This run uses the IHP SG13G2 PDK with a modified .lib file. The gates' delay, capacitance and power values were changed, so the results differ from those of the original IHP SG13G2. The other PDK files (.lef, .gds, wire RC) are unchanged.

File: config.mk
export PLATFORM = ihp-sg13g2
export DESIGN_NAME = io_input_conditioner
export DESIGN_NICKNAME = d
export VERILOG_FILES = /design/src/rtl/io_input_conditioner.sv
export SDC_FILE = /design/constraint.sdc
export NUM_CORES = 1
export LEC_CHECK = 0
export BUFFER_PORTS_ARGS = -buffer_cell sg13g2_buf_2
export CAP_MARGIN = 20
export CORE_MARGIN = 22
export CORE_UTILIZATION = 47
export CTS_CLUSTER_DIAMETER = 40
export DETAILED_ROUTE_END_ITERATION = 16
export LIB_FILES = /design/modified/sg13g2_stdcell_typ_1p20V_25C.lib
export PLACE_DENSITY = 0.7
export SYNTH_ARGS = -nofsm -noshare
export SYNTH_HDL_FRONTEND = slang
export SYNTH_SLANG_ARGS = --single-unit
File: constraint.sdc
create_clock -name clk -period 1.7 [get_ports clk]
set_clock_uncertainty 0.05 [all_clocks]
set_input_delay 0.255 -clock clk [delete_from_list [all_inputs] [get_ports clk]]
set_output_delay 0.255 -clock clk [all_outputs]
set_load 0.03 [all_outputs]
File: src/rtl/io_input_conditioner.sv
// Conditions raw board inputs: two-flop synchronizers, per-button debounce FSMs
// producing one-cycle press pulses, and a shared-counter switch debouncer.
`timescale 1ns/1ps
module io_input_conditioner #(
    parameter int DEBOUNCE_CYCLES = 500000,
    parameter int SW_WIDTH        = 10
) (
    input  logic                clk,
    input  logic                rst,
    input  logic [1:0]          buttons_n,
    input  logic [SW_WIDTH-1:0] switches_raw,
    output logic [1:0]          inport_en,
    output logic [1:0]          buttons_held,
    output logic [SW_WIDTH-1:0] switches_out
);
    localparam int CNT_W = $clog2(DEBOUNCE_CYCLES) + 1;
    localparam logic [CNT_W-1:0] CNT_LAST = CNT_W'(DEBOUNCE_CYCLES - 1);
    localparam logic [CNT_W-1:0] CNT_LOAD = CNT_W'(DEBOUNCE_CYCLES - 2);
    localparam logic [CNT_W-1:0] CNT_ONE  = CNT_W'(1);

    typedef enum logic [1:0] {IDLE, PRESS_WAIT, HELD, RELEASE_WAIT} btn_state_e;

    logic [1:0]          btn_s1_q, btn_s2_q;
    logic [SW_WIDTH-1:0] sw_s1_q, sw_s2_q, sw_prev_q, switches_out_q;
    logic [CNT_W-1:0]    sw_cnt_q, sw_cnt_d;
    logic                sw_stable, sw_load;

    // Synchronizers reset to "released" so a held button is re-debounced after reset.
    always_ff @(posedge clk) begin
        if (rst) begin
            btn_s1_q <= 2'b11;
            btn_s2_q <= 2'b11;
            sw_s1_q  <= '0;
            sw_s2_q  <= '0;
        end else begin
            btn_s1_q <= buttons_n;
            btn_s2_q <= btn_s1_q;
            sw_s1_q  <= switches_raw;
            sw_s2_q  <= sw_s1_q;
        end
    end

    genvar gi;
    generate
        for (gi = 0; gi < 2; gi++) begin : g_btn
            btn_state_e       state_q, state_d;
            logic [CNT_W-1:0] cnt_q, cnt_d;
            logic             pressed, pulse_d, held, en_q;

            assign pressed = ~btn_s2_q[gi];

            always_ff @(posedge clk) begin
                if (rst) begin
                    state_q <= IDLE;
                    cnt_q   <= '0;
                    en_q    <= 1'b0;
                end else begin
                    state_q <= state_d;
                    cnt_q   <= cnt_d;
                    en_q    <= pulse_d;
                end
            end

            always_comb begin
                state_d = state_q;
                cnt_d   = cnt_q;
                case (state_q)
                    IDLE: begin
                        if (pressed) begin
                            state_d = PRESS_WAIT;
                            cnt_d   = CNT_ONE;
                        end
                    end
                    PRESS_WAIT: begin
                        if (!pressed) begin
                            state_d = IDLE;
                            cnt_d   = '0;
                        end else if (cnt_q == CNT_LAST) begin
                            state_d = HELD;
                            cnt_d   = '0;
                        end else begin
                            cnt_d = cnt_q + CNT_ONE;
                        end
                    end
                    HELD: begin
                        if (!pressed) begin
                            state_d = RELEASE_WAIT;
                            cnt_d   = CNT_ONE;
                        end
                    end
                    RELEASE_WAIT: begin
                        if (pressed) begin
                            state_d = HELD;
                            cnt_d   = '0;
                        end else if (cnt_q == CNT_LAST) begin
                            state_d = IDLE;
                            cnt_d   = '0;
                        end else begin
                            cnt_d = cnt_q + CNT_ONE;
                        end
                    end
                    default: begin
                        state_d = IDLE;
                        cnt_d   = '0;
                    end
                endcase
            end

            always_comb begin
                pulse_d = (state_q == PRESS_WAIT) && (state_d == HELD);
                held    = (state_q == HELD) || (state_q == RELEASE_WAIT);
            end

            assign inport_en[gi]    = en_q;
            assign buttons_held[gi] = held;
        end
    endgenerate

    // Loading on the edge the counter reaches its terminal value makes the output
    // follow DEBOUNCE_CYCLES equal consecutive synchronized samples.
    always_comb begin
        sw_stable = (sw_s2_q == sw_prev_q);
        sw_load   = sw_stable && (sw_cnt_q >= CNT_LOAD);
        if (!sw_stable) begin
            sw_cnt_d = '0;
        end else if (sw_cnt_q == CNT_LAST) begin
            sw_cnt_d = sw_cnt_q;
        end else begin
            sw_cnt_d = sw_cnt_q + CNT_ONE;
        end
    end

    always_ff @(posedge clk) begin
        if (rst) begin
            sw_prev_q      <= '0;
            sw_cnt_q       <= '0;
            switches_out_q <= '0;
        end else begin
            sw_prev_q <= sw_s2_q;
            sw_cnt_q  <= sw_cnt_d;
            if (sw_load) begin
                switches_out_q <= sw_s2_q;
            end
        end
    end

    assign switches_out = switches_out_q;
endmodule
File: ihp-sg13g2_excerpts/config.mk
# From ihp-sg13g2/config.mk (excerpt)
# The design's config.mk overrides what is set with ?=.
export DONT_USE_CELLS += \
sg13g2_lgcp_1 \
sg13g2_sighold \
sg13g2_slgcp_1 \
sg13g2_dfrbp_2
export MIN_ROUTING_LAYER    ?= Metal2
export MAX_ROUTING_LAYER    ?= Metal5
File: ihp-sg13g2_excerpts/tech.lef
# From ihp-sg13g2/lef/sg13g2_tech.lef (excerpt)
LAYER Metal1
  TYPE ROUTING ;
  DIRECTION HORIZONTAL ;
  PITCH 0.42 ;
  WIDTH 0.16 ;
END Metal1
LAYER Metal2
  TYPE ROUTING ;
  DIRECTION VERTICAL ;
  PITCH 0.48 ;
  WIDTH 0.20 ;
END Metal2
LAYER Metal3
  TYPE ROUTING ;
  DIRECTION HORIZONTAL ;
  PITCH 0.42 ;
  WIDTH 0.20 ;
END Metal3
LAYER Metal4
  TYPE ROUTING ;
  DIRECTION VERTICAL ;
  PITCH 0.48 ;
  WIDTH 0.20 ;
END Metal4
LAYER Metal5
  TYPE ROUTING ;
  DIRECTION HORIZONTAL ;
  PITCH 0.42 ;
  WIDTH 0.20 ;
END Metal5
# From ihp-sg13g2/lef/sg13g2_stdcell.lef (excerpt)
SITE CoreSite
  CLASS CORE ;
  SIZE 0.48 BY 3.78 ;
END CoreSite
File: ihp-sg13g2_excerpts/setRC.tcl
# From ihp-sg13g2/setRC.tcl (excerpt)
# kohm/um and pF/um, for estimates until the routed wires are extracted.
set_layer_rc -layer Metal2 -resistance 2.53519E-03 -capacitance 1.69121E-04
set_layer_rc -layer Metal3 -resistance 1.54329E-03 -capacitance 1.82832E-04
set_layer_rc -layer Metal4 -resistance 6.31424E-04 -capacitance 1.66454E-04
set_layer_rc -layer Metal5 -resistance 6.84051E-04 -capacitance 8.57431E-05
set_wire_rc -signal -resistance 2.07259E-03 -capacitance 1.73072E-04
set_wire_rc -clock -resistance 2.48603E-03 -capacitance 1.44812E-04
File: ihp-sg13g2_excerpts/modified/cells.lib
/* modified .lib (not the original values) */
/* An excerpt, not the whole library; the values are the modified ones that the flow read. It holds,
   for a selection of cell families, the type with the most total area after synthesis (run 1). Some
   cells of the worst setup path after synthesis (run 1) are included. Delay tables are given for
   some arcs of that path, cut to the rows and columns near its slews and loads. Of an arc's
   conditions, only those that set its delay on the path are kept. Further tables are examples, with
   their first few index points only. Other cells, attributes and tables are omitted. */
/* /design/modified/sg13g2_stdcell_typ_1p20V_25C.lib (modified) */
library (sg13g2_stdcell_typ_1p20V_25C) {
  delay_model : table_lookup;
  capacitive_load_unit (1,pf);
  leakage_power_unit : "1pW";
  time_unit : "1ns";
  voltage_unit : "1V";
  nom_voltage : 1.2;
  power_lut_template (POWER_7x7ds1) {
    variable_1 : input_transition_time;
    variable_2 : total_output_net_capacitance;
  }
  lu_table_template (TIMING_DELAY_7x7ds1) {
    variable_1 : input_net_transition;
    variable_2 : total_output_net_capacitance;
  }
  power_lut_template (passive_POWER_7x1ds1) {
    variable_1 : input_transition_time;
  }
  cell (sg13g2_a21oi_1) {
    area : 9.072;
    cell_leakage_power : 67.5414;
    pin (Y) {
      direction : "output";
      function : "!((A1*A2)+B1)";
    }
    pin (A1) {
      direction : "input";
      capacitance : 0.00301392;
    }
    pin (A2) {
      direction : "input";
      capacitance : 0.00304949;
    }
    pin (B1) {
      direction : "input";
      capacitance : 0.00287829;
    }
  }
  cell (sg13g2_a221oi_1) {
    area : 14.5152;
    pin (Y) {
      direction : "output";
      function : "!((A1*A2)+(B1*B2)+C1)";
      timing () {
        related_pin : "B2";
        timing_sense : negative_unate;
        timing_type : combinational;
        when : "(A1 * !A2 * B1 * !C1)";
        cell_rise (TIMING_DELAY_7x7ds1) {
          index_1 ("0.0186, 0.0966");
          index_2 ("0.001, 0.0234, 0.039");
          values ( \
            "0.109483, 0.313038, 0.453036", \
            "0.138992, 0.344342, 0.48468" \
          );
        }
      }
    }
    pin (A1) {
      direction : "input";
      capacitance : 0.00296655;
    }
    pin (A2) {
      direction : "input";
      capacitance : 0.00300247;
    }
    pin (B1) {
      direction : "input";
      capacitance : 0.00292453;
    }
    pin (B2) {
      direction : "input";
      capacitance : 0.00302059;
    }
    pin (C1) {
      direction : "input";
      capacitance : 0.0028559;
    }
  }
  cell (sg13g2_and4_1) {
    area : 14.5152;
    cell_leakage_power : 69.8781;
    pin (X) {
      direction : "output";
      function : "(A*B*C*D)";
      timing () {
        related_pin : "A";
        timing_sense : positive_unate;
        timing_type : combinational;
        cell_rise (TIMING_DELAY_7x7ds1) {
          index_1 ("0.0186, 0.0966, 0.174");
          index_2 ("0.001, 0.0234");
          values ( \
            "0.10468, 0.180918", \
            "0.132351, 0.20922", \
            "0.154951, 0.232663" \
          );
        }
      }
    }
    pin (A) {
      direction : "input";
      capacitance : 0.00232237;
    }
    pin (B) {
      direction : "input";
      capacitance : 0.00244587;
    }
    pin (C) {
      direction : "input";
      capacitance : 0.00244137;
    }
    pin (D) {
      direction : "input";
      capacitance : 0.00244917;
    }
  }
  cell (sg13g2_buf_1) {
    area : 7.2576;
    cell_leakage_power : 57.3648;
    pin (X) {
      direction : "output";
      function : "A";
    }
    pin (A) {
      direction : "input";
      capacitance : 0.00289714;
    }
  }
  cell (sg13g2_buf_4) {
    area : 14.5152;
    pin (X) {
      direction : "output";
      function : "A";
      timing () {
        related_pin : "A";
        timing_sense : positive_unate;
        timing_type : combinational;
        cell_fall (TIMING_DELAY_7x7ds1) {
          index_1 ("0.0186, 0.0966");
          index_2 ("0.001, 0.0936");
          values ( \
            "0.0586979, 0.119047", \
            "0.0938544, 0.155152" \
          );
        }
      }
    }
    pin (A) {
      direction : "input";
      capacitance : 0.00473875;
    }
  }
  cell (sg13g2_dfrbpq_1) {
    area : 48.9888;
    cell_leakage_power : 347.151;
    pin (Q) {
      direction : "output";
      function : "IQ";
      timing () {
        related_pin : "CLK";
        timing_sense : non_unate;
        timing_type : rising_edge;
        cell_rise (TIMING_DELAY_7x7ds1) {
          index_1 ("0.0186, 0.0966");
          index_2 ("0.0234, 0.039, 0.0648");
          values ( \
            "0.285807, 0.341685, 0.434397", \
            "0.335016, 0.391043, 0.483293" \
          );
        }
      }
    }
    pin (CLK) {
      direction : "input";
      capacitance : 0.00288047;
      internal_power () {
        rise_power (passive_POWER_7x1ds1) {
          index_1 ("0.0186, 0.0966, 0.174");
          values ( \
            "0.0130352, 0.0125794, 0.0126105" \
          );
        }
      }
    }
    pin (D) {
      direction : "input";
      capacitance : 0.0014764;
    }
    pin (RESET_B) {
      direction : "input";
      capacitance : 0.00529013;
    }
    ff (IQ,IQN) {
      clear : "RESET_B'";
      clocked_on : "CLK";
      next_state : "D";
    }
  }
  cell (sg13g2_inv_1) {
    area : 5.4432;
    cell_leakage_power : 57.3329;
    pin (Y) {
      direction : "output";
      function : "!(A)";
      timing () {
        related_pin : "A";
        timing_sense : negative_unate;
        timing_type : combinational;
        cell_rise (TIMING_DELAY_7x7ds1) {
          index_1 ("0.0186, 0.0966");
          index_2 ("0.001, 0.0234, 0.039");
          values ( \
            "0.0146009, 0.0602768, 0.0909773", \
            "0.0282817, 0.0904391, 0.122363" \
          );
        }
      }
    }
    pin (A) {
      direction : "input";
      capacitance : 0.0026954;
    }
  }
  cell (sg13g2_mux2_1) {
    area : 18.144;
    cell_leakage_power : 115.779;
    pin (X) {
      direction : "output";
      function : "(!S*A0)+(S*A1)";
      timing () {
        related_pin : "A0";
        timing_sense : positive_unate;
        timing_type : combinational;
        cell_rise (TIMING_DELAY_7x7ds1) {
          index_1 ("0.0186, 0.0966");
          index_2 ("0.001, 0.0234, 0.039");
          values ( \
            "0.087094, 0.164946, 0.213881", \
            "0.126244, 0.204463, 0.253504" \
          );
        }
      }
    }
    pin (A0) {
      direction : "input";
      capacitance : 0.0030308;
    }
    pin (A1) {
      direction : "input";
      capacitance : 0.00314422;
    }
    pin (S) {
      direction : "input";
      capacitance : 0.00550484;
    }
  }
  cell (sg13g2_nand4_1) {
    area : 10.8864;
    cell_leakage_power : 75.0889;
    pin (Y) {
      direction : "output";
      function : "!(A*B*C*D)";
      timing () {
        related_pin : "B";
        timing_sense : negative_unate;
        timing_type : combinational;
        cell_fall (TIMING_DELAY_7x7ds1) {
          index_1 ("0.0966, 0.174");
          index_2 ("0.001, 0.0234");
          values ( \
            "0.0670021, 0.194045", \
            "0.0797198, 0.215001" \
          );
        }
      }
    }
    pin (A) {
      direction : "input";
      capacitance : 0.00344524;
    }
    pin (B) {
      direction : "input";
      capacitance : 0.00361241;
    }
    pin (C) {
      direction : "input";
      capacitance : 0.00363488;
    }
    pin (D) {
      direction : "input";
      capacitance : 0.00359921;
    }
  }
  cell (sg13g2_nor2b_1) {
    area : 9.072;
    cell_leakage_power : 122.443;
    pin (Y) {
      direction : "output";
      function : "!(A+!B_N)";
      timing () {
        related_pin : "A";
        timing_sense : negative_unate;
        timing_type : combinational;
        cell_rise (TIMING_DELAY_7x7ds1) {
          index_1 ("0.0186, 0.0966");
          index_2 ("0.001, 0.0234");
          values ( \
            "0.0346156, 0.164726", \
            "0.057089, 0.199293" \
          );
        }
      }
      internal_power () {
        related_pin : "B_N";
        rise_power (POWER_7x7ds1) {
          index_1 ("0.0186, 0.0966, 0.174");
          index_2 ("0.001, 0.0234");
          values ( \
            "0.00397291, 0.00412521", \
            "0.0038822, 0.00407714", \
            "0.00385183, 0.00403088" \
          );
        }
      }
    }
    pin (A) {
      direction : "input";
      capacitance : 0.00382976;
    }
    pin (B_N) {
      direction : "input";
      capacitance : 0.00296837;
    }
  }
  cell (sg13g2_o21ai_1) {
    area : 9.072;
    cell_leakage_power : 124.107;
    pin (Y) {
      direction : "output";
      function : "!((A1+A2)*B1)";
      timing () {
        related_pin : "A1";
        timing_sense : negative_unate;
        timing_type : combinational;
        cell_rise (TIMING_DELAY_7x7ds1) {
          index_1 ("0.0186, 0.0966");
          index_2 ("0.001, 0.0234");
          values ( \
            "0.0748625, 0.250462", \
            "0.10679, 0.286756" \
          );
        }
      }
    }
    pin (A1) {
      direction : "input";
      capacitance : 0.00404586;
    }
    pin (A2) {
      direction : "input";
      capacitance : 0.00400872;
    }
    pin (B1) {
      direction : "input";
      capacitance : 0.00385156;
    }
  }
  cell (sg13g2_or2_1) {
    area : 9.072;
    cell_leakage_power : 101.108;
    pin (X) {
      direction : "output";
      function : "(A+B)";
    }
    pin (A) {
      direction : "input";
      capacitance : 0.00261688;
    }
    pin (B) {
      direction : "input";
      capacitance : 0.00243495;
    }
  }
  cell (sg13g2_or4_1) {
    area : 14.5152;
    pin (X) {
      direction : "output";
      function : "(A+B+C+D)";
      timing () {
        related_pin : "B";
        timing_sense : positive_unate;
        timing_type : combinational;
        cell_fall (TIMING_DELAY_7x7ds1) {
          index_1 ("0.0966, 0.174");
          index_2 ("0.001, 0.0234");
          values ( \
            "0.243186, 0.345081", \
            "0.266359, 0.368968" \
          );
        }
      }
    }
    pin (A) {
      direction : "input";
      capacitance : 0.00274312;
    }
    pin (B) {
      direction : "input";
      capacitance : 0.00264698;
    }
    pin (C) {
      direction : "input";
      capacitance : 0.00261225;
    }
    pin (D) {
      direction : "input";
      capacitance : 0.00252523;
    }
  }
  cell (sg13g2_tiehi) {
    area : 7.2576;
    cell_leakage_power : 36.001;
    pin (L_HI) {
      direction : "output";
      function : "1";
    }
  }
  cell (sg13g2_xnor2_1) {
    area : 14.5152;
    cell_leakage_power : 134.389;
    pin (Y) {
      direction : "output";
      function : "!(A^B)";
      timing () {
        related_pin : "A";
        timing_sense : non_unate;
        timing_type : combinational;
        cell_rise (TIMING_DELAY_7x7ds1) {
          index_1 ("0.0186, 0.0966, 0.174");
          index_2 ("0.001, 0.0234, 0.039");
          values ( \
            "0.041885, 0.14354, 0.212787", \
            "0.0630921, 0.168309, 0.237837", \
            "0.0762663, 0.189703, 0.259831" \
          );
        }
      }
      internal_power () {
        related_pin : "B";
        rise_power (POWER_7x7ds1) {
          index_1 ("0.0186, 0.0966, 0.174");
          index_2 ("0.001, 0.0234");
          values ( \
            "0.00715919, 0.00712944", \
            "0.00685572, 0.00699761", \
            "0.00686075, 0.00701015" \
          );
        }
      }
    }
    pin (A) {
      direction : "input";
      capacitance : 0.00736454;
    }
    pin (B) {
      direction : "input";
      capacitance : 0.00666569;
    }
  }
}
# results with the modified .lib
=== Use of the excerpt's cells after synthesis (run 1) ===
{| class="wikitable"
|+ Cells by type
! library cell !! count !! area of all instances (µm²)
|-
| dfrbpq_1 || 110 || 5388.8
|-
| nor2b_1 || 46 || 417.3
|-
| xnor2_1 || 22 || 319.3
|-
| nand4_1 || 26 || 283.0
|-
| a21oi_1 || 27 || 244.9
|-
| o21ai_1 || 23 || 208.7
|-
| mux2_1 || 11 || 199.6
|-
| buf_1 || 25 || 181.4
|-
| inv_1 || 22 || 119.8
|-
| and4_1 || 8 || 116.1
|-
| or2_1 || 10 || 90.7
|-
| buf_4 || 3 || 43.5
|-
| or4_1 || 3 || 43.5
|-
| a221oi_1 || 2 || 29.0
|-
| tiehi || 1 || 7.3
|-
| types not in the excerpt (18) || 202 || 1944.8
|-
| total || 541 || 9637.8
|}

=== Slew, load and delay along the worst setup path after synthesis (run 1) ===
No wires, ideal clock.

* Path kind: reg2reg
* Clock arrival at the launching flip-flop: 0.0000 ns

{| class="wikitable"
|+ Arcs
! library cell !! arc !! edges !! slew at the input (ns) !! fanout !! load capacitance (pF) !! cell delay (ns)
|-
| dfrbpq_1 || CLK -> Q || rise -> rise || 0.0000 || 6 || 0.0252 || 0.2807
|-
| nand4_1 || B -> Y || rise -> fall || 0.1426 || 3 || 0.0105 || 0.1306
|-
| or4_1 || B -> X || fall -> fall || 0.1116 || 1 || 0.0045 || 0.2638
|-
| buf_4 || A -> X || fall -> fall || 0.0553 || 7 || 0.0225 || 0.0894
|-
| or4_1 || D -> X || fall -> fall || 0.0312 || 1 || 0.0030 || 0.1784
|-
| a221oi_1 || B2 -> Y || fall -> rise || 0.0493 || 1 || 0.0027 || 0.1366
|-
| a21o_1 || B1 -> X || rise -> rise || 0.1069 || 1 || 0.0015 || 0.0930
|}

* Data arrival time: 1.1724 ns
* Data required time: 1.4970 ns
* Path slack: 0.3246 ns

# results with the modified .lib
==> metrics.yaml, run 1 <==
post_drt_wl_per_cell_um: 20.11
drcViolationCount: 0
min_period_ns: 1.572
num_rows: 37
synth_comb_area_leader: "simple AND/OR/NAND/NOR gates"
drtAntennaViolNets: 0
n_tap_cell: 0
netlist_area_mm2: 0.009638
place_ws_ns: 0.1783
dp_hpwl_mm: 10.34
synthMuxAreaShare_pct: 2.071
cap_violations: 0
root_buffer: "buf_8"
worst_slack_ns: 0.1279
cts_setup_buffers: 0
synthSimpleGateAreaFrac_pct: 24.91
cts.clk_slew.worst_paths_ns: 0.03
yosys_warnings: 1
ff2ff_path_depth: 5
clock_sinks: 110
path_common_cell: "or4_1"
fp.coreArea_mm2: 0.02001
diodes: 0
globalplace.congestion: 0.4970
synth_xor_area_share_pct: 6.627
stdcell_count: 689
critical-path-top-delay-family: "simple AND/OR/NAND/NOR gates"
numCtsBuffers: 17
synth_compound_area_share_pct: 6.455
totalWireLength_mm: 13.86
post_cts_resized: 0
status: "finished with violations"
fmax_mhz: 636.1
syn_avg_cell_area_um2: 17.82
io_buffers: 27
crit_path_cell_trace: "nand4_1, or4_1, or4_1, a221oi_1, a21o_1"
antenna_found_initial: 0
vias: 3907
tns_ns: 0
power_w: 0.006505
ir_drop_mv: 8.323
grt_usage_pct: 5.680
finalMaxSlewViolations: 0
insertion_delay_ns: 0.31
yosysSeqAreaShare_pct: 55.91
vias_per_cell: 5.671
synth_cells: 541
synth_seq_cells: 110
worst_setup_path_start_kind: "flop"
post-route-util_pct: 56.79
cp.required_ns: 1.80
power_leakage_nw: 376.0
ioPinCount: 28
max_stage_delay_ns: 0.39
drive_above_1_share_pct: 8.128
grt_start_max_net_pins: 17
relSlewSlack_pct: 84.34
rrSetupSlack_ns: 0.13
synth_ff_type: "dfrbpq_1"
cts_buffer_depth: 2
rsz0062_at_grt: "no"
cts_tree: "built"
period_share_pct: 92.47
finalNetCount: 703
cts_max_level: 4
critPathBufInv: 0
worstPathArrival_ns: 1.68
endpoint_kind: "flop"
start_util_pct: 48.18
cp_max_fo: 7
area_delta_synth_final_pct: 17.88
power.density_mw_per_mm2: 572.5
setup_viol: 0
grt_pass1_wl_mm: 24.20
grt_pass1_vias: 4064
path_class: "flop to flop"
hold_depth: 2
drv_fanout: 1
first_iter_violations: 188
routedLengthmetal2_mm: 7.683
metal3WireLength_mm: 5.753
violations: "fanout limit"
globalRouteOverflowTotal: 0
die_x_um: 187.2
hp-class: "primary input to flop"
dr.pass1.iters: 4
synth.distinct_cells: 33
cp_slowest_cell: "or4_1"
postCtsHoldBufs: 0
crit_cells: 5
die_y_um: 187.2
dp_cells: 670
tightestPinTransition_ns: 0.3926
hold_viol: 0
dieArea_mm2: 0.03504
dr_wl_metal4_um: 422
## state kept, by name, summed over array words and instances (netlist names)
register	cells
btn_s1_q	2
btn_s2_q	2
sw_prev_q	10
sw_s2_q	10
g_btn.cnt_q	40
g_btn.state_q	4
switches_out	10
sw_s1_q	10
g_btn.en_q	2
sw_cnt_q	20
## cells in the mapped netlist, drive strengths merged, types with 8 or more instances
master | number | area (um^2)
nand3 | 28 | 254.0
a21oi | 27 | 244.9
buf | 32 | 261.3
and4 | 8 | 116.1
nand2b | 9 | 81.65
nor3 | 13 | 139.7
xnor2 | 22 | 319.3
inv | 22 | 119.8
o21ai | 23 | 208.7
nand2 | 29 | 217.7
and2 | 8 | 72.58
or2 | 10 | 90.72
nor2b | 46 | 417.3
nor4 | 13 | 174.2
nand4 | 26 | 283.0
nor2 | 57 | 420.9
mux2 | 11 | 199.6
dfrbpq | 110 | 5389
xor2 | 22 | 319.3
## worst paths after layout
check                                        from            endpoint
worst max-delay path            g_btn[1].cnt_q[6]  g_btn[1].cnt_q[17]
worst min-delay path              switches_raw[0]          sw_s1_q[0]
worst max register to register  g_btn[1].cnt_q[6]  g_btn[1].cnt_q[17]
worst min register to register         sw_s1_q[3]          sw_s2_q[3]
## report_power, final
group	switching (W)	internal, W	total, W
clock network	0.000775	0.00139	0.00216
registers	0.0000185	0.00418	0.00420
logic	0.0000961	0.0000471	0.000143
## metrics by stage
step / hold slack, ns / instance area, um^2
floorplan: 0.2549 / 10430
global placement: 0.2566 / 10600
detailed placement: 0.2567 / 10600
CTS: 0.02887 / 11360
global route: 0.02909 / 11360
finish: 0.05030 / 11360
## final cells by class
type                    count  area, um^2
clock buffers              19       763.9
inverters                  22       119.8
tie cells                 110       798.3
repair buffers             52       430.0
fillers                  1069        8644
flip-flops and latches    110        5389
multi-input cells         376        3861
## layer usage
layer	vias to the layer above	part of all wire, %	global-route usage [%]
Metal2	1699	55	14.91
Metal1	2118	-	-
Metal5	-	0	0
Metal4	0	3.0	0.05053
Metal3	90	42	8.518
## layout by cell type, fill, tap and decap left out, drive strengths merged, types with 11 or more instances in the layout
master / n
xnor2: 22
dfrbpq: 110
nand3: 28
tiehi: 110
nand4: 26
mux2: 11
nor2: 57
nor3: 13
o21ai: 23
nor2b: 46
nor4: 13
buf: 71
inv: 22
nand2: 29
xor2: 22
a21oi: 27
## logic make-up after synthesis
group                     after synthesis
DFF                                   110
xor gates and xnor gates               44
buffers and inverters                  54
AOI/OAI and AO/OA                      64
muxes                                  11
other                                   1
and+or+nand+nor                       257
Power figures use the tool's default switching activity.
==> run 2, diff against run 1 <==
- ABC_AREA: not set -> 1
- CORE_ASPECT_RATIO: not set -> 1.4
- RECOVER_POWER: not set -> 100
# results with the modified .lib
==> run 2 against run 1 <==
Effect of this change:
- the run still ends with fanout limit unresolved
- global-route usage fell by 0.36 points
- first-iteration DRC count fell by 23%
- register-to-register slack improved by 0.04 ns
- hold slack got worse by 0.025 ns
- sequential power barely moved
- sequential cell count did not move
- routed wire length fell by 1.9%
- clock-buffer cell count did not move
- synthesized area rose by 5.6%
==> metrics.yaml, run 2 <==
syn_avg_cell_area_um2: 14.02  # -21%
dp_cells: 866  # +29%
dieArea_mm2: 0.03672  # +4.8%
die_x_um: 168.4  # -10%
stdcell_count: 890  # +29%
ff2ff_path_depth: 27  # +22
tightestPinTransition_ns: 0.2753  # -0.1173 ns
min_period_ns: 1.534  # -0.03834 ns
io_buffers: 27  # unchanged
relSlewSlack_pct: 89.02  # +4.7 points
cp.required_ns: 1.82  # +0.02 ns
post_drt_wl_per_cell_um: 15.28  # -24%
tns_ns: 0  # unchanged
globalplace.congestion: 0.4895  # -1.5%
endpoint_kind: "flop"
critical-path-top-delay-family: "simple AND/OR/NAND/NOR gates"
layout_common_cells: "189 x inv_1, 157 x nand2_1, 110 x tiehi"
synth_ff_type: "dfrbpq_1"
status: "finished with violations"
clock_sinks: 110  # unchanged
synth_top_cell_by_area: "dfrbpq_1"
finalMaxSlewViolations: 0  # unchanged
seq_area_mm2: 0.005391  # about the same
rrSetupSlack_ns: 0.17  # +0.04 ns
netlist_area_mm2: 0.01018  # +5.6%
regMostFlops: "g_btn.cnt_q"
drv_fanout: 1  # unchanged
grt_pass1_wl_mm: 22.95  # -5.1%
drcViolationCount: 0  # unchanged
grt_start_max_net_pins: 17  # unchanged
num_rows: 45  # +22%
critPathBufInv: 12  # +12
netlist_top_cells_count: "186 x inv_1, 155 x nand2_1, 110 x dfrbpq_1"
diodes: 0  # unchanged
cts_tree: "built"
hold_viol: 0  # unchanged
synth_area_leaders: "dfrbpq_1 53%, nand2_1 11%, inv_1 10%, nand3_1 7.3%, nand2b_1 3.7%"
root_buffer: "buf_8"
vias: 4188  # +7.2%
violations: "fanout limit"
grt_pass1_vias: 4033  # -0.76%
post-route-util_pct: 56.96  # +0.17 points
largest_reg_flops: 40  # unchanged
cts.clk_slew.worst_paths_ns: 0.03  # about the same
worst_setup_path_start_kind: "flop"
globalRouteOverflowTotal: 0  # unchanged
power.density_mw_per_mm2: 540.6  # -5.6%
synth_cells: 726  # +34%
reg_top3: "g_btn.cnt_q: 40 flops, sw_cnt_q: 20 flops"
fmax_mhz: 652.0  # +2.5%
ir_drop_mv: 20.88  # +150%
cap_violations: 0  # unchanged
die_y_um: 218.1  # +17%
fill_cells: 1218  # +14%
hp-class: "primary input to flop"
dp_hpwl_mm: 10.46  # +1.2%
finalNetCount: 904  # +29%
yosysTopAreaCellShare_pct: 52.96  # -3.0 points
power_leakage_nw: 391.5  # +4.1%
area_delta_synth_final_pct: 17.92  # about the same
synth_seq_cells: 110  # unchanged
rsz0062_at_grt: "no"
period_share_pct: 90.22  # -2.3 points
cts_buffer_depth: 2  # unchanged
worstPathArrival_ns: 1.65  # -0.03 ns
cp_slowest_cell: "dfrbpq_1"
insertion_delay_ns: 0.31  # about the same
start_util_pct: 48.30  # +0.13 points
crit_cells: 27  # +22
setup_viol: 0  # unchanged
path_class: "flop to flop"
fp.coreArea_mm2: 0.02107  # +5.3%
antenna_found_initial: 0  # unchanged
numCtsBuffers: 17  # unchanged
yosys_warnings: 1  # unchanged
synth.distinct_cells: 23  # -30%
drtAntennaViolNets: 0  # unchanged
grt_usage_pct: 5.322  # -0.36 points
cp_max_fo: 6  # -1
drive_above_1_share_pct: 6.966  # -1.2 points
n_tap_cell: 0  # unchanged
max_stage_delay_ns: 0.25  # -0.14 ns
cts_max_level: 4  # unchanged
yosysSeqAreaShare_pct: 52.96  # -3.0 points
multi_input_area_mm2: 0.003409  # -12%
final_common_cell: "inv_1"
vias_per_cell: 4.706  # -17%
ioPinCount: 28  # unchanged
totalWireLength_mm: 13.60  # -1.9%
first_iter_violations: 145  # -23%
yosysMostFrequentCell: "inv_1"
dr.pass1.iters: 4  # unchanged
path_common_cell: "inv_2"
hold_depth: 3  # +1
==> run 2: cell count changes after synthesis, moves of 25 or more <==
cell / previous run / this run
inv_1: 22 / 186
nand2_1: 27 / 155
nand3_1: 28 / 82
nor2_1: 55 / 2
nor2b_1: 46 / 0
nand2b_1: 9 / 42
a21oi_1: 27 / 2
==> run 2: cell type report <==
class | count | area share, %
tie | 110 | 6.654
timing repair buffer | 55 | 3.826
inverter | 209 | 9.814
clock buffer | 19 | 6.366
multi-input combinational | 387 | 28.41
sequential | 110 | 44.93
==> run 2: logic make-up after synthesis <==
group	after synthesis	synth area share (%)
and+or+nand+nor	333	27.89
buffers and inverters	228	13.39
DFF	110	52.96
AOI/OAI and AO/OA	44	4.262
xor gates and xnor gates	10	1.427
other	1	0.07133
==> run 2: worst paths after layout <==
check,startpoint,to
hold / removal,switches_raw[2],sw_s1_q[2]
setup reg to reg,sw_cnt_q[1],sw_cnt_q[18]
hold reg to reg,sw_s1_q[3],sw_s2_q[3]
setup / recovery,sw_cnt_q[1],sw_cnt_q[18]
==> run 2: worst reg2reg max path, delay by kind of cell (launching register included) <==
| kind | cells | stage delay [ns] |
|---|---|---|
| and+or+nand+nor | 15 | 0.77 |
| buffers and inverters | 12 | 0.32 |
| DFF | 1 | 0.25 |
==> run 2: power by group <==
group	total (W)	internal [W]	switching (W)
clock network	0.00216	0.00139	0.000776
logic	0.000140	0.0000427	0.0000976
registers	0.00418	0.00417	0.0000131
total	0.00649	0.00560	0.000887
==> run 2: routing by layer <==
| layer | vias up | GRT usage (%) | wire length, um |
|---|---|---|---|
| Metal1 | 2502 | - | - |
| Metal3 | 63 | 7.842 | 5277 |
| Metal2 | 1623 | 14.17 | 8066 |
| Metal5 | - | 0 | 0 |
| Metal4 | 0 | 0 | 252 |
==> run 2: repair_timing <==
action | CTS | global route
hold buffers | 0 | 4
endpoints found under the hold margin | 0 | 4
gates resized for setup | 0 | 1
setup buffers | 0 | 1
setup endpoints to repair | 0 | 2
==> run 2: per-stage QoR <==
step	hold WS [ns]	total power (W)	cell area (um^2)	setup WS (ns)
floorplan	0.2284	0.004321	10970	0.3396
global placement	0.2301	0.004352	11200	0.2080
detailed placement	0.2318	0.004354	11200	0.1955
CTS	0.0006118	0.006544	11960	0.1661
global route	0.00006006	0.006653	12000	0.009515
finish	0.02542	0.006487	12000	0.1663
==> run 3, diff against run 2 <==
- MAX_ROUTING_LAYER: not set -> Metal4
- PLACE_DENSITY: 0.7 -> 0.66
# results with the modified .lib
==> run 3 against run 2 <==
Effect of this change:
- the run still ends with fanout limit unresolved
- die area unchanged
- core utilization is 0.10 points lower
- critical endpoint is now sw_cnt_q[16]
- worst setup slack lost 0.017 ns
- routed wire length increased by 5.0%
- global-route usage increased by 2.3 points
- non-clock buffer count is the same
- clock-buffer cell count stayed put
==> metrics.yaml, run 3 (synthesis results as in run 2) <==
grt_pass1_wl_mm: 23.95  # +4.3%
final_common_cell: "inv_1"
ff2ff_path_depth: 27  # unchanged
drv_fanout: 1  # unchanged
die_x_um: 168.4  # unchanged
fp.coreArea_mm2: 0.02107  # unchanged
fmax_mhz: 644.9  # -1.1%
layout_common_cells: "189 x inv_1, 158 x nand2_1, 110 x tiehi"
hold_depth: 3  # unchanged
grt_pass1_vias: 4262  # +5.7%
cts.clk_slew.worst_paths_ns: 0.03  # about the same
first_iter_violations: 180  # +24%
die_y_um: 218.1  # unchanged
whs_endpoint: "sw_s1_q[1]"
power_leakage_nw: 395.8  # +1.1%
diodes: 0  # unchanged
stdcell_count: 890  # unchanged
vias: 4280  # +2.2%
tightestPinTransition_ns: 0.2410  # -0.03433 ns
cp.required_ns: 1.81  # about the same
clock_sinks: 110  # unchanged
rrSetupSlack_ns: 0.15  # -0.02 ns
cap_violations: 0  # unchanged
worstReg2RegStart: "sw_cnt_q[1]"
grt_usage_pct: 7.616  # +2.3 points
finalMaxSlewViolations: 0  # unchanged
cp_max_fo: 6  # unchanged
globalplace.congestion: 0.6347  # +30%
drive_above_1_share_pct: 6.854  # -0.11 points
cts_tree: "built"
globalRouteOverflowTotal: 0  # unchanged
post_drt_wl_per_cell_um: 16.04  # +5.0%
ioPinCount: 28  # unchanged
reg_top3: "g_btn.cnt_q: 40 flops, sw_cnt_q: 20 flops"
dp_hpwl_mm: 11.23  # +7.3%
post-route-util_pct: 56.86  # -0.10 points
grt_start_max_net_pins: 17  # unchanged
start_util_pct: 48.30  # unchanged
drcViolationCount: 0  # unchanged
min_period_ns: 1.551  # +0.01678 ns
finalNetCount: 904  # unchanged
violations: "fanout limit"
dp_cells: 868  # +0.23%
status: "finished with violations"
dieArea_mm2: 0.03672  # unchanged
relSlewSlack_pct: 90.39  # +1.4 points
root_buffer: "buf_8"
power.density_mw_per_mm2: 542.4  # +0.33%
path_class: "flop to flop"
io_buffers: 27  # unchanged
n_tap_cell: 0  # unchanged
ir_drop_mv: 10.94  # -48%
drtAntennaViolNets: 0  # unchanged
endpoint_kind: "flop"
r2r_end: "sw_cnt_q[16]"
tns_ns: 0  # unchanged
antenna_found_initial: 0  # unchanged
dr.pass1.iters: 4  # unchanged
fill_cells: 1185  # -2.7%
insertion_delay_ns: 0.31  # about the same
hold_viol: 0  # unchanged
hp-class: "primary input to flop"
numCtsBuffers: 17  # unchanged
cts_max_level: 4  # unchanged
regMostFlops: "g_btn.cnt_q"
rsz0062_at_grt: "no"
largest_reg_flops: 40  # unchanged
totalWireLength_mm: 14.28  # +5.0%
worst_setup_path_start_kind: "flop"
hp-start: "switches_raw[1]"
cts_buffer_depth: 2  # unchanged
setup_viol: 0  # unchanged
vias_per_cell: 4.809  # +2.2%
period_share_pct: 91.21  # +0.99 points
num_rows: 45  # unchanged
worstPathArrival_ns: 1.66  # about the same
area_delta_synth_final_pct: 17.71
run 3: worst max path at each step:
stage                      startpoint  slack, ns  depth (start not counted)                 end
floorplan                 sw_cnt_q[1]       0.34                         27        sw_cnt_q[16]
global placement    g_btn[1].cnt_q[0]       0.21                         24  g_btn[1].cnt_q[18]
detailed placement        sw_cnt_q[2]       0.16                         27        sw_cnt_q[16]
CTS                       sw_cnt_q[2]       0.14                         27        sw_cnt_q[16]
global route        g_btn[0].cnt_q[0]      0.006                         15  g_btn[0].cnt_q[17]
finish                    sw_cnt_q[1]       0.15                         27        sw_cnt_q[16]
run 3: repair_timing:
action | 4_1_cts | 5_1_grt
hold endpoints to repair | 1 | 1
hold buffers | 1 | 1
gates resized for setup | 0 | 1
setup buffers | 0 | 1
setup endpoints to repair | 0 | 2
run 3: through the flow:
step           instance area (um^2)  worst slack [ns]  power (W)  hold slack (ns)
6_report                      11980            0.1495   0.006496          0.02504
5_1_grt                       11980          0.006050   0.006655        0.0007079
3_3_place_gp                  11210            0.2099   0.004353           0.2313
3_5_place_dp                  11210            0.1552   0.004356           0.2328
2_1_floorplan                 10970            0.3396   0.004321           0.2284
4_1_cts                       12000            0.1403   0.006547         0.001397
run 3: critical path, cell delays in order (launching register included):
cell and delay, ns:
dfrbpq_1 0.25, nand3_1 0.10, nand2b_1 0.08, inv_2 0.03, nand3_1 0.06, inv_1 0.03
nand2_1 0.07, inv_1 0.04, nand2_2 0.04, inv_2 0.03, nand2_2 0.03, inv_2 0.03
nand2_2 0.04, inv_2 0.02, nand2_2 0.04, inv_2 0.02, nand2_2 0.04, inv_2 0.02
nand2_2 0.04, inv_2 0.03, nand2_2 0.04, inv_2 0.02, nand2_2 0.05, inv_4 0.04
nand2_1 0.05, nand2_1 0.03, nand3_1 0.04, inv_1 0.02
run 3: where the power goes:
part           internal, W  switching (W)
logic            0.0000410      0.0000979
clock network      0.00139       0.000786
registers          0.00417      0.0000138
run 3: layout make-up:
type,count,area (um^2),area share [%]
tie,110,798.3,6.666
multi-input combinational,387,3406,28.43
clock buffer,19,763.9,6.378
sequential,110,5391,45.01
inverter,209,1178,9.832
timing repair buffer,55,440.9,3.681
run 3: routing by layer:
metal | up-vias | global-route usage, % | wire, um
Metal1 | 2503 | - | -
Metal2 | 1698 | 14.88 | 8603
Metal3 | 79 | 7.890 | 5315
Metal4 | 0 | 0 | 360
Metal5 | - | - | 0
